===== src/rtl/instr_fetch_unit_if.sv =====
// Fetch-stage bus: instruction memory handshake, redirect input and the
// instruction slot handed to the IF/ID latch.
interface instr_fetch_unit_if #(
    parameter int unsigned PC_WIDTH    = 16,
    parameter int unsigned INSTR_WIDTH = 32
);
    logic                   stall;
    logic                   redirect;
    logic [PC_WIDTH-1:0]    redirect_pc;
    logic                   imem_req;
    logic [PC_WIDTH-1:0]    imem_addr;
    logic                   imem_ready;
    logic [INSTR_WIDTH-1:0] imem_rdata;
    logic [INSTR_WIDTH-1:0] instr;
    logic [PC_WIDTH-1:0]    instr_pc;
    logic                   instr_valid;

    modport master (
        input  stall, redirect, redirect_pc, imem_ready, imem_rdata,
        output imem_req, imem_addr, instr, instr_pc, instr_valid
    );

    modport slave (
        output stall, redirect, redirect_pc, imem_ready, imem_rdata,
        input  imem_req, imem_addr, instr, instr_pc, instr_valid
    );
endinterface


===== src/rtl/instr_fetch_unit.sv =====
// Instruction fetch stage: PC register, single-outstanding imem request,
// output slot plus one-entry skid so a stalled completion is never lost.
module instr_fetch_unit #(
    parameter int unsigned         PC_WIDTH    = 16,
    parameter int unsigned         INSTR_WIDTH = 32,
    parameter logic [PC_WIDTH-1:0] RESET_PC    = '0
) (
    input logic                clk,
    input logic                reset,
    instr_fetch_unit_if.master bus
);
    typedef enum logic [1:0] {
        S_REQ,
        S_HOLD,
        S_DROP
    } state_e;

    localparam logic [PC_WIDTH-1:0] PC_ONE = 1;

    state_e                 state_q, state_d;
    logic [PC_WIDTH-1:0]    pc_q, pc_d;
    logic [PC_WIDTH-1:0]    pending_pc_q, pending_pc_d;
    logic [INSTR_WIDTH-1:0] instr_q, instr_d;
    logic [PC_WIDTH-1:0]    instr_pc_q, instr_pc_d;
    logic                   instr_valid_q, instr_valid_d;
    logic [INSTR_WIDTH-1:0] skid_instr_q, skid_instr_d;
    logic [PC_WIDTH-1:0]    skid_pc_q, skid_pc_d;
    logic                   skid_valid_q, skid_valid_d;

    logic req;
    logic done;
    logic can_load;

    assign req      = (state_q == S_REQ || state_q == S_DROP) && !reset;
    assign done     = req && bus.imem_ready;
    assign can_load = !instr_valid_q || !bus.stall;

    assign bus.imem_req    = req;
    assign bus.imem_addr   = pc_q;
    assign bus.instr       = instr_q;
    assign bus.instr_pc    = instr_pc_q;
    assign bus.instr_valid = instr_valid_q;

    always_comb begin
        state_d       = state_q;
        pc_d          = pc_q;
        pending_pc_d  = pending_pc_q;
        instr_d       = instr_q;
        instr_pc_d    = instr_pc_q;
        // A consumed slot empties unless something below refills it.
        instr_valid_d = instr_valid_q && bus.stall;
        skid_instr_d  = skid_instr_q;
        skid_pc_d     = skid_pc_q;
        skid_valid_d  = skid_valid_q;

        if (bus.redirect) begin
            instr_valid_d = 1'b0;
            skid_valid_d  = 1'b0;
        end

        unique case (state_q)
            S_REQ: begin
                if (bus.redirect) begin
                    if (done) begin
                        pc_d = bus.redirect_pc;
                    end else begin
                        pending_pc_d = bus.redirect_pc;
                        state_d      = S_DROP;
                    end
                end else if (done) begin
                    pc_d = pc_q + PC_ONE;
                    if (can_load) begin
                        instr_d       = bus.imem_rdata;
                        instr_pc_d    = pc_q;
                        instr_valid_d = 1'b1;
                    end else begin
                        skid_instr_d = bus.imem_rdata;
                        skid_pc_d    = pc_q;
                        skid_valid_d = 1'b1;
                        state_d      = S_HOLD;
                    end
                end
            end
            S_HOLD: begin
                if (bus.redirect) begin
                    pc_d    = bus.redirect_pc;
                    state_d = S_REQ;
                end else if (!bus.stall) begin
                    instr_d       = skid_instr_q;
                    instr_pc_d    = skid_pc_q;
                    instr_valid_d = 1'b1;
                    skid_valid_d  = 1'b0;
                    state_d       = S_REQ;
                end
            end
            S_DROP: begin
                if (bus.redirect) begin
                    pending_pc_d = bus.redirect_pc;
                end
                // A redirect landing on the completing edge is the newest target.
                if (done) begin
                    pc_d    = bus.redirect ? bus.redirect_pc : pending_pc_q;
                    state_d = S_REQ;
                end
            end
            default: state_d = S_REQ;
        endcase
    end

    always_ff @(posedge clk) begin
        if (reset) begin
            state_q       <= S_REQ;
            pc_q          <= RESET_PC;
            pending_pc_q  <= RESET_PC;
            instr_q       <= '0;
            instr_pc_q    <= '0;
            instr_valid_q <= 1'b0;
            skid_instr_q  <= '0;
            skid_pc_q     <= '0;
            skid_valid_q  <= 1'b0;
        end else begin
            state_q       <= state_d;
            pc_q          <= pc_d;
            pending_pc_q  <= pending_pc_d;
            instr_q       <= instr_d;
            instr_pc_q    <= instr_pc_d;
            instr_valid_q <= instr_valid_d;
            skid_instr_q  <= skid_instr_d;
            skid_pc_q     <= skid_pc_d;
            skid_valid_q  <= skid_valid_d;
        end
    end
endmodule


===== src/flat_wrapper.sv =====
// flat-port wrapper written by rule: the top's interface ports become plain ports
module instr_fetch_unit_flat 
#(
    parameter int unsigned         PC_WIDTH    = 16,
    parameter int unsigned         INSTR_WIDTH = 32,
    parameter logic [PC_WIDTH-1:0] RESET_PC    = '0
)
  (clk, reset, bus_stall, bus_redirect, bus_redirect_pc, bus_imem_ready, bus_imem_rdata, bus_imem_req, bus_imem_addr, bus_instr, bus_instr_pc, bus_instr_valid);
  instr_fetch_unit_if #(.PC_WIDTH(PC_WIDTH), .INSTR_WIDTH(INSTR_WIDTH)) bus_i ();
  input logic clk;
  input logic reset;
  input wire logic [$bits(bus_i.stall)-1:0] bus_stall;
  input wire logic [$bits(bus_i.redirect)-1:0] bus_redirect;
  input wire logic [$bits(bus_i.redirect_pc)-1:0] bus_redirect_pc;
  input wire logic [$bits(bus_i.imem_ready)-1:0] bus_imem_ready;
  input wire logic [$bits(bus_i.imem_rdata)-1:0] bus_imem_rdata;
  output wire logic [$bits(bus_i.imem_req)-1:0] bus_imem_req;
  output wire logic [$bits(bus_i.imem_addr)-1:0] bus_imem_addr;
  output wire logic [$bits(bus_i.instr)-1:0] bus_instr;
  output wire logic [$bits(bus_i.instr_pc)-1:0] bus_instr_pc;
  output wire logic [$bits(bus_i.instr_valid)-1:0] bus_instr_valid;
  assign bus_i.stall = bus_stall;
  assign bus_i.redirect = bus_redirect;
  assign bus_i.redirect_pc = bus_redirect_pc;
  assign bus_i.imem_ready = bus_imem_ready;
  assign bus_i.imem_rdata = bus_imem_rdata;
  assign bus_imem_req = bus_i.imem_req;
  assign bus_imem_addr = bus_i.imem_addr;
  assign bus_instr = bus_i.instr;
  assign bus_instr_pc = bus_i.instr_pc;
  assign bus_instr_valid = bus_i.instr_valid;
  instr_fetch_unit #(.PC_WIDTH(PC_WIDTH), .INSTR_WIDTH(INSTR_WIDTH), .RESET_PC(RESET_PC)) u_core (.clk(clk), .reset(reset), .bus(bus_i));
endmodule

===== config.mk =====
export PLATFORM = asap7
export DESIGN_NAME = instr_fetch_unit_flat
export DESIGN_NICKNAME = d
export VERILOG_FILES = /design/src/rtl/instr_fetch_unit_if.sv /design/src/rtl/instr_fetch_unit.sv /design/src/flat_wrapper.sv
export SDC_FILE = /design/constraint.sdc
export NUM_CORES = 1
export LEC_CHECK = 0
export BUFFER_PORTS_ARGS = -buffer_cell BUFx2_ASAP7_75t_R
export CORE_AREA = 1.5 1.5 18.4 18.6
export CORNER = WC
export CTS_BUF_LIST = BUFx16f_ASAP7_75t_R
export DETAILED_ROUTE_END_ITERATION = 8
export DIE_AREA = 0 0 19.9 20.1
export SETUP_SLACK_MARGIN = 5.0
export SLEW_MARGIN = 20
export SYNTH_ARGS = -nofsm -noshare
export SYNTH_HDL_FRONTEND = slang
export SYNTH_SLANG_ARGS = --single-unit

===== constraint.sdc =====
# times in ps, capacitances in fF
create_clock -name clk -period 470 [get_ports clk]
set_clock_uncertainty 5 [all_clocks]
set_input_delay 47 -clock clk [delete_from_list [all_inputs] [get_ports clk]]
set_output_delay 47 -clock clk [all_outputs]
set_load 5 [all_outputs]

==> results of run 1 <==
-- worst max path at each step --
stage | start | to | depth (start not counted)
2_1_floorplan | u_core.bus.imem_addr[2] | u_core.bus.imem_addr[15] | 7
3_5_place_dp | u_core.state_q[0] | u_core.skid_instr_q[29] | 6
3_3_place_gp | u_core.state_q[0] | u_core.skid_instr_q[19] | 6
6_report | u_core.state_q[0] | u_core.bus.instr[19] | 7
5_1_grt | u_core.state_q[0] | u_core.bus.instr[17] | 7
4_1_cts | u_core.state_q[0] | u_core.skid_instr_q[29] | 6
-- state kept, by name (all words and copies together), names as in the netlist --
signal	cells
u_core.pending_pc_q	16
u_core.bus.instr_valid	1
u_core.bus.instr	32
u_core.bus.instr_pc	16
u_core.skid_instr_q	32
u_core.bus.imem_addr	16
u_core.skid_pc_q	16
u_core.state_q	2
-- power groups by stage --
stage                     clock network [mW]  registers (mW)  logic, mW
after floorplan                            0           0.289     0.0624
after global placement                     0           0.289     0.0827
after detailed placement                   0           0.289     0.0828
after CTS                              0.364           0.282     0.0830
after global routing                   0.375           0.283     0.0877
final                                  0.360           0.282     0.0831
-- metrics by stage --
step	hold slack [ps]	setup WS, ps	cells	utilization [%]	instance area [um^2]
after floorplan	56.5	6.21	748	-	97.7
after global placement	80.2	23.2	893	36.5	103
after detailed placement	79.7	16.5	893	36.5	103
after CTS	9.20	17.7	925	39.2	110
after global routing	9.70	5.91	928	39.4	111
final	12.1	16.2	928	39.4	111
-- critical path, delay by kind of cell, from the launching register on --
kind / cells / cell delay, ps
and+or+nand+nor: 2 / 63
AOI/OAI and AO/OA: 2 / 85
buffers and inverters: 3 / 148
DFF: 1 / 85
-- layout by cell type, fill, tap and decap left out, types with 2 or more instances in the layout --
cell / count
BUFx2: 135
DFFHQNx1: 131
OA211x2: 122
NAND2x1: 108
INVx1: 82
AOI211x1: 50
AO21x1: 32
BUFx16f: 19
OR3x1: 15
OA21x2: 11
AND3x1: 8
BUFx3: 8
INVx3: 6
AOI22x1: 6
NOR2x1: 6
AOI221x1: 5
INVx2: 4
AND2x2: 4
OR2x2: 4
XNOR2x2: 4
OR5x1: 3
AND5x1: 3
OAI21x1: 3
AO221x1: 3
INVx5: 3
BUFx6f: 3
BUFx10: 3
OR4x1: 2
OR2x4: 2
AO22x1: 2
AO222x2: 2
AOI21x1: 2
INVx6: 2
-- final cells by class --
class                           count  area (um^2)  share of cell area [%]
Multi-Input combinational cell    404         46.1                    41.5
Sequential cell                   131         38.2                    34.3
Timing Repair Buffer              152         12.1                    10.8
Clock buffer                       19         6.09                    5.48
Inverter                           85         3.78                    3.39
Tap cell                          124         3.62                    3.25
Clock inverter                     13         1.37                    1.23
-- kinds of logic (layout without fill, tap and decap cells) --
family | Yosys count | in the layout
flops | 131 | 131
xor+xnor | 6 | 6
buf+inv | 213 | 269
simple gates | 156 | 156
compound gates | 242 | 242
-- routing by layer --
metal	global-route usage, %	wire length, um
M3	12.0	976
M6	0	0
M5	1.77	63
M4	2.15	177
M2	15.6	912
M7	0	0
==> flow_summary.ini, run 1 <==
[outcome]
status = finished clean

[sta]
setup_violations = 0
finalHoldViolCount = 0
setup-tns-final_ps = 0
timing.fmax_mhz = 2200
max_slew_margin_pct = 46.5
report.final.slew_viol_count = 0
tightestPinTransition_ps = 171
fin_crit_ps = 454
timing.final.crit_share_pct = 96.5
rsz0062_at_grt = false

[flow_run]
maxCapViolCount = 0

[power]
seq_power_share_pct = 38.9
power_density_nw_per_um2 = 6520
p_int_mw = 0.538
p_sw_mw = 0.187
ir_worst_vdd_uv = 3090
power_frac_comb_pct = 11.5
p_sw_share_pct = 25.7
p_leak_nw = 1440
clkPwrFrac_pct = 49.6
p_total_mw = 0.726

[critical_path]
r2r-end = u_core.bus.instr[19]
start_kind = register
crit_path_frequent_cell = NAND2x1
crit_slowest_cell = DFFHQNx1
path_cells = INVx2, BUFx3, NAND2x1, BUFx12, NAND2x1, OA211x2, AOI211x1
rrSetupSlack_ps = 16
critical_path_class = register to register
rr_startpoint = u_core.state_q[0]
reg2reg_depth = 7
arrival_ps = 499
crit_fanout = 61
cp-end-kind = register
cp.required_ps = 516
cpPeakStageDelay_ps = 85

[synthesis]
yosysUniqueCellTypes = 35
yosysWarnings = 1
ys_seq_area_share_pct = 39.1
synth_nets = 801
synth_xor_area_share_pct = 1.00
synth_comb_area_leader = compound AO/OA/AOI/OAI gates
synth_top_area_cell = DFFHQNx1
synth_cells = 748
async_reset_ff_share_pct = 0
ys_top_cells_by_area = DFFHQNx1, OA211x2, NAND2x1, AOI211x1, BUFx2
synth.top_cell.area_share_pct = 39.1
yosys_most_used_dff = DFFHQNx1
syn_area_um2 = 97.7
synth_fa_ha_area_share_pct = 0
synth_compound_area_share_pct = 31.9
synthSimpleGateAreaFrac_pct = 14.3
yosysMostFrequentCell = DFFHQNx1
synth-seq-cells = 131
ys_top_cells_by_count = DFFHQNx1, OA211x2, BUFx2, NAND2x1, INVx1
syn_area_per_cell_um2 = 0.131

[layout]
n_antenna_cell = 0
syn_to_final_growth_pct = 13.9
fin_nets = 844
drive_above_1_share_pct = 42.4
final.fill_count = 1347

[placement]
portBuffers = 118
gp_congestion = 0.530
hpwl_um = 1430

[clocking]
cts_buffers = 17
clk_path_buf_depth = 2
cts_root_buffer = BUFx16f
clk_pin_slew_ps = 18
ctsHoldBuffers = 0
clkLatencyLatePin_ps = 82
clock-sinks = 131
cts_tree = done
htreeDepth = 4
cts-resized-gates = 0
cts_setup_buffers = 0

[hold_path]
whs_path_depth = 2
hp-class = input pin to register
hp-start = bus_redirect_pc[4]
hold_path_end = u_core.pending_pc_q[4]

[floorplanning]
die_area_um2 = 400
die_width_um = 19.9
ios = 119
row_count = 62
fp.coreArea_um2 = 282
start_util_pct = 34.6
die_height_um = 20.1

[drt]
num_vias = 6675
wirelength_um = 2130
drt-wirelength-per-cell_um = 2.29
antenna_left = 0
drt_iter0_markers = 136
first_pass_iters = 4
via_per_inst = 7.19
route.detailed.drc = 0

[grt]
grt_max_degree = 77
grt_pass1_wl_um = 3300
grt_pass1_vias = 6103
overflow = 0
track_usage_pct = 6.43
No activity file was read; power rests on OpenSTA's default activity.
==> run 2: changes to the inputs <==
--- a/config.mk
+++ b/config.mk
@@ -6,11 +6,11 @@
 export NUM_CORES = 1
 export LEC_CHECK = 0
 export BUFFER_PORTS_ARGS = -buffer_cell BUFx2_ASAP7_75t_R
-export CORE_AREA = 1.5 1.5 18.4 18.6
+export CORE_AREA = 1 1 17.9 18.1
 export CORNER = WC
 export CTS_BUF_LIST = BUFx16f_ASAP7_75t_R
 export DETAILED_ROUTE_END_ITERATION = 8
-export DIE_AREA = 0 0 19.9 20.1
+export DIE_AREA = 0 0 18.9 19.1
 export SETUP_SLACK_MARGIN = 5.0
 export SLEW_MARGIN = 20
 export SYNTH_ARGS = -nofsm -noshare
==> run 2 against run 1 <==
Global-route usage is 0.43 points higher. Clock power is 5.8% higher. Combinational power is 1% lower. Sequential share of layout area is 0.094 points lower. Largest cell class unchanged. Non-clock buffer count is 3 higher. Via count is 1.2% higher. Final area is 0.28% higher. Die area is 9.8% lower. Final cell count is 0.54% higher. Total power is 2.8% higher. Worst setup slack better by 2.3 ps. Critical path type unchanged. Flip-flop and latch count stayed put.
==> flow_summary.ini, run 2 (synthesis gave the netlist of run 1 again) <==
[outcome]
status = finished clean

[drt]
wirelength_um = 2030
first_pass_iters = 4
route.detailed.drc = 0
routed-wl-m4_um = 146
num_vias = 6752
antenna_left = 0
via_per_inst = 7.24
drt_iter0_markers = 192
drt-wirelength-per-cell_um = 2.18
m2_length_um = 884
wl_m3_um = 951

[critical_path]
critical_path_class = register to register
crit_fanout = 40
cp-end-kind = register
cpPeakStageDelay_ps = 83
arrival_ps = 503
cp.buffers_inverters = 2
path_cells = INVx2, OR3x1, OR4x1, BUFx5, NAND2x1, OA211x2
path_delay_family = simple AND/OR/NAND/NOR gates
start_kind = register
crit_slowest_cell = DFFHQNx1
cp.required_ps = 522

[floorplanning]
row_count = 63
die_area_um2 = 361
fp.coreArea_um2 = 287
start_util_pct = 34.1
die_width_um = 18.9
die_height_um = 19.1
ios = 119

[grt]
grt_pass1_wl_um = 3180
track_usage_pct = 6.86
grt_max_degree = 62
overflow = 0
grt_pass1_vias = 6178

[power]
power_density_nw_per_um2 = 6690
p_leak_nw = 1440
p_int_mw = 0.558
clkPwrFrac_pct = 51.1
seq_power_share_pct = 37.9
p_sw_mw = 0.186
p_sw_share_pct = 25.0
ir_worst_vdd_uv = 3610
power_frac_comb_pct = 11.0

[layout]
drive_above_1_share_pct = 42.6
fin_nets = 847
mostFrequentLayoutCell = BUFx2
syn_to_final_growth_pct = 14.2
multiInputGateArea_um2 = 46.1
final-seq-area_um2 = 38.2
stdcell_area_um2 = 112
n_antenna_cell = 0
final_cell_mix = BUFx2, DFFHQNx1, OA211x2
final.fill_count = 1382

[hold_path]
hp-class = input pin to register

[placement]
gp_congestion = 0.533
placed_area_um2 = 103
hpwl_um = 1370
portBuffers = 118

[clocking]
clock-sinks = 131
clk_pin_slew_ps = 18
clkLatencyLatePin_ps = 85
cts_root_buffer = BUFx16f
cts_buffers = 17
clk_path_buf_depth = 2
htreeDepth = 4
cts_tree = done

[sta]
setup-tns-final_ps = 0
fin_crit_ps = 451
report.final.slew_viol_count = 0
rsz0062_at_grt = false
timing.final.crit_share_pct = 96.0
finalHoldViolCount = 0
setup_violations = 0
tightestPinTransition_ps = 218
max_slew_margin_pct = 31.8
timing.fmax_mhz = 2220

[flow_run]
maxCapViolCount = 0
## run 2: final cells by class
| type | instances | area share [%] |
|---|---|---|
| multi-input combinational | 404 | 41.3 |
| tap | 126 | 3.29 |
| inverter | 85 | 3.39 |
| clock inverter | 11 | 1.07 |
| sequential | 131 | 34.2 |
| timing repair buffer | 155 | 10.6 |
| clock buffer | 21 | 6.04 |
## run 2: layer usage
metal,part of all wire (%),track usage [%]
M2,44,16.1
M7,0,0
M3,47,13.3
M5,2.5,1.55
M6,0,0
M4,7.2,2.52
## run 2: worst reg2reg max path: stages (launching register included)
cell and delay, ps:
DFFHQNx1 83, INVx2 33, OR3x1 67, OR4x1 74, BUFx5 71, NAND2x1 48
OA211x2 43
## run 2: path summary, 6_finish.rpt
check	from	end	slack, ps	depth (start not counted)
max	u_core.state_q[0]	u_core.skid_instr_q[17]	19	6
min	bus_redirect_pc[13]	u_core.pending_pc_q[13]	9	2
max reg2reg	u_core.state_q[0]	u_core.skid_instr_q[17]	19	6
min reg2reg	u_core.bus.instr[24]	u_core.bus.instr[24]	80	1
## run 2: metrics by stage
stage	util, %	hold WS (ps)	worst slack, ps	total power [mW]	instances
final	38.9	8.87	18.6	0.746	933
after global routing	38.9	7.14	5.98	0.764	933
after CTS	38.9	4.08	20.2	0.751	933
after detailed placement	36.1	76.8	21.6	0.372	900
after global placement	36.1	75.8	25.7	0.372	900
after floorplan	-	56.5	6.21	0.351	748
## run 2: power groups by stage
stage / logic [mW] / clock network [mW] / registers, mW
global route: 0.0867 / 0.395 / 0.283
CTS: 0.0831 / 0.385 / 0.282
global placement: 0.0827 / 0 / 0.289
floorplan: 0.0624 / 0 / 0.289
detailed placement: 0.0826 / 0 / 0.289
finish: 0.0822 / 0.381 / 0.282
## run 2: what timing repair did
| item | CTS | global route |
|---|---|---|
| setup endpoints to repair | 0 | 48 |
| hold endpoints to repair | 3 | 0 |
| setup buffers | 0 | 0 |
| hold buffers | 1 | 0 |
| resized for setup | 0 | 4 |
==> run 3: changes to the inputs <==
--- a/config.mk
+++ b/config.mk
@@ -6,11 +6,11 @@
 export NUM_CORES = 1
 export LEC_CHECK = 0
 export BUFFER_PORTS_ARGS = -buffer_cell BUFx2_ASAP7_75t_R
-export CORE_AREA = 1 1 17.9 18.1
+export CORE_AREA = 1 1 16.8 17
 export CORNER = WC
 export CTS_BUF_LIST = BUFx16f_ASAP7_75t_R
 export DETAILED_ROUTE_END_ITERATION = 8
-export DIE_AREA = 0 0 18.9 19.1
+export DIE_AREA = 0 0 17.8 18
 export SETUP_SLACK_MARGIN = 5.0
 export SLEW_MARGIN = 20
 export SYNTH_ARGS = -nofsm -noshare
==> run 3 against run 2 <==
First-iteration DRC count is 35% lower. Worst hold slack better by 3.3 ps. Highest routed layer unchanged. Critical endpoint is now u_core.skid_pc_q[3]. Die area is 11% lower. Total power is 4.7% lower. Final cell count is 1.5% lower. Global-route usage is 0.80 points higher. Clock power is 9.2% lower. Fmax is 1.1% lower. Final area is 1.1% lower. Worst setup slack worse by 5.0 ps.
==> flow_summary.ini, run 3 (synthesis gave the netlist of run 1 again) <==
[flow_run]
maxCapViolCount = 0

[grt]
overflow = 0
grt_pass1_wl_um = 3200
grt_max_degree = 77
track_usage_pct = 7.66
grt_pass1_vias = 6284

[sta]
rsz0062_at_grt = true
max_slew_margin_pct = 33.4
setup_violations = 0
finalHoldViolCount = 0
timing.fmax_mhz = 2190
report.final.slew_viol_count = 0
tightestPinTransition_ps = 213
setup-tns-final_ps = 0
timing.final.crit_share_pct = 97.1
fin_crit_ps = 456

[layout]
n_antenna_cell = 0
fin_nets = 843
final_cell_mix = BUFx2, DFFHQNx1, OA211x2
mostFrequentLayoutCell = BUFx2
post-route-util_pct = 44.7
drive_above_1_share_pct = 42.5
syn_to_final_growth_pct = 12.9
stdcell_area_um2 = 110

[drt]
routed-wl-m4_um = 163
drt_iter0_markers = 124
num_vias = 6789
via_per_inst = 7.39
route.detailed.drc = 0
wl_m3_um = 972
drt-wirelength-per-cell_um = 2.21
antenna_left = 0
wirelength_um = 2030
highest_layer = M5
first_pass_iters = 4
m2_length_um = 840

[critical_path]
cpPeakStageDelay_ps = 83
rr_startpoint = u_core.state_q[0]
cp-end-kind = register
cp.buffers_inverters = 2
cp.required_ps = 523
arrival_ps = 509
crit_fanout = 32
rrSetupSlack_ps = 14
start_kind = register
critical_path_class = register to register
reg2reg_depth = 6
path_cells = INVx2, OR3x1, OR4x1, BUFx3, NAND2x1, OA211x2
path_delay_family = simple AND/OR/NAND/NOR gates
r2r-end = u_core.skid_pc_q[3]
crit_slowest_cell = DFFHQNx1

[floorplanning]
die_width_um = 17.8
fp.coreArea_um2 = 247
row_count = 58
die_area_um2 = 320
ios = 119
start_util_pct = 39.6
die_height_um = 18

[clocking]
cts_root_buffer = BUFx16f
clk_path_buf_depth = 2
cts_tree = done
ctsHoldBuffers = 0
htreeDepth = 4
cts_buffers = 17
clock-sinks = 131
clk_pin_slew_ps = 18
clkLatencyLatePin_ps = 83

[hold_path]
hp-start = bus_redirect_pc[1]
hold_path_end = u_core.pending_pc_q[1]
hp-class = input pin to register
whs_path_depth = 2

[power]
p_sw_mw = 0.183
power_density_nw_per_um2 = 6440
ir_worst_vdd_uv = 3240
clkPwrFrac_pct = 48.8
p_sw_share_pct = 25.8
p_int_mw = 0.526
power_frac_comb_pct = 11.4
p_leak_nw = 1420
seq_power_share_pct = 39.8

[placement]
placed_area_um2 = 103
portBuffers = 118
gp_congestion = 0.553
hpwl_um = 1400

[outcome]
status = finished clean
[run 3: cell types whose count changed in the layout (fill, tap and decap cells not counted), sizes merged]
cell | before | now
BUF | 176 | 169
INV | 95 | 97
CKINVDC | 1 | 2
[run 3: worst max-delay path by stage]
stage                                  from                  endpoint  slack [ps]  cells past startpoint
finish                    u_core.state_q[0]       u_core.skid_pc_q[3]          14                      6
detailed placement        u_core.state_q[0]   u_core.skid_instr_q[31]          17                      6
global route              u_core.state_q[0]    u_core.skid_instr_q[0]         0.6                      6
floorplan           u_core.bus.imem_addr[2]  u_core.bus.imem_addr[15]           6                      7
global placement          u_core.state_q[0]    u_core.skid_instr_q[7]          22                      6
CTS                       u_core.state_q[0]   u_core.bus.imem_addr[8]          17                      6
[run 3: worst reg2reg max path: stages (launching register included)]
cell	delay (ps)
DFFHQNx1	83
INVx2	31
OR3x1	66
OR4x1	83
BUFx3	81
NAND2x1	40
OA211x2	45
[run 3: stage by stage]
stage	std cells	power [mW]	setup slack, ps	hold WS, ps
floorplan	748	0.351	6.21	56.5
global route	919	0.728	0.603	7.89
finish	919	0.710	13.6	12.2
detailed placement	887	0.371	17.4	80.2
global placement	887	0.370	22.1	80.1
CTS	919	0.714	16.8	10.6
[run 3: cell type report]
| type | count | area [um^2] |
|---|---|---|
| clock buffer | 18 | 5.77 |
| clock inverter | 14 | 1.63 |
| fill | 1222 | 137 |
| inverter | 85 | 3.78 |
| multi-input combinational | 404 | 46.1 |
| sequential | 131 | 38.2 |
| tap | 116 | 3.38 |
| timing repair buffer | 151 | 11.4 |
[run 3: per-layer routing]
layer	vias to the layer above	GRT usage [%]
M3	346	14.7
M5	0	2.01
M2	3755	18.2
M6	0	0
M7	-	0
M4	67	2.53
M1	2621	-
[run 3: repair_timing]
| action | in CTS | in global routing |
|---|---|---|
| resized for setup | 0 | 3 |
| setup buffers | 0 | 0 |
| setup endpoints to repair | 0 | 9 |
[run 3: power groups by stage]
stage	registers, mW	clock network, mW	logic, mW
after global placement	0.289	0	0.0811
after global routing	0.283	0.359	0.0854
after detailed placement	0.289	0	0.0814
final	0.283	0.346	0.0811
after floorplan	0.289	0	0.0624
after CTS	0.283	0.349	0.0817
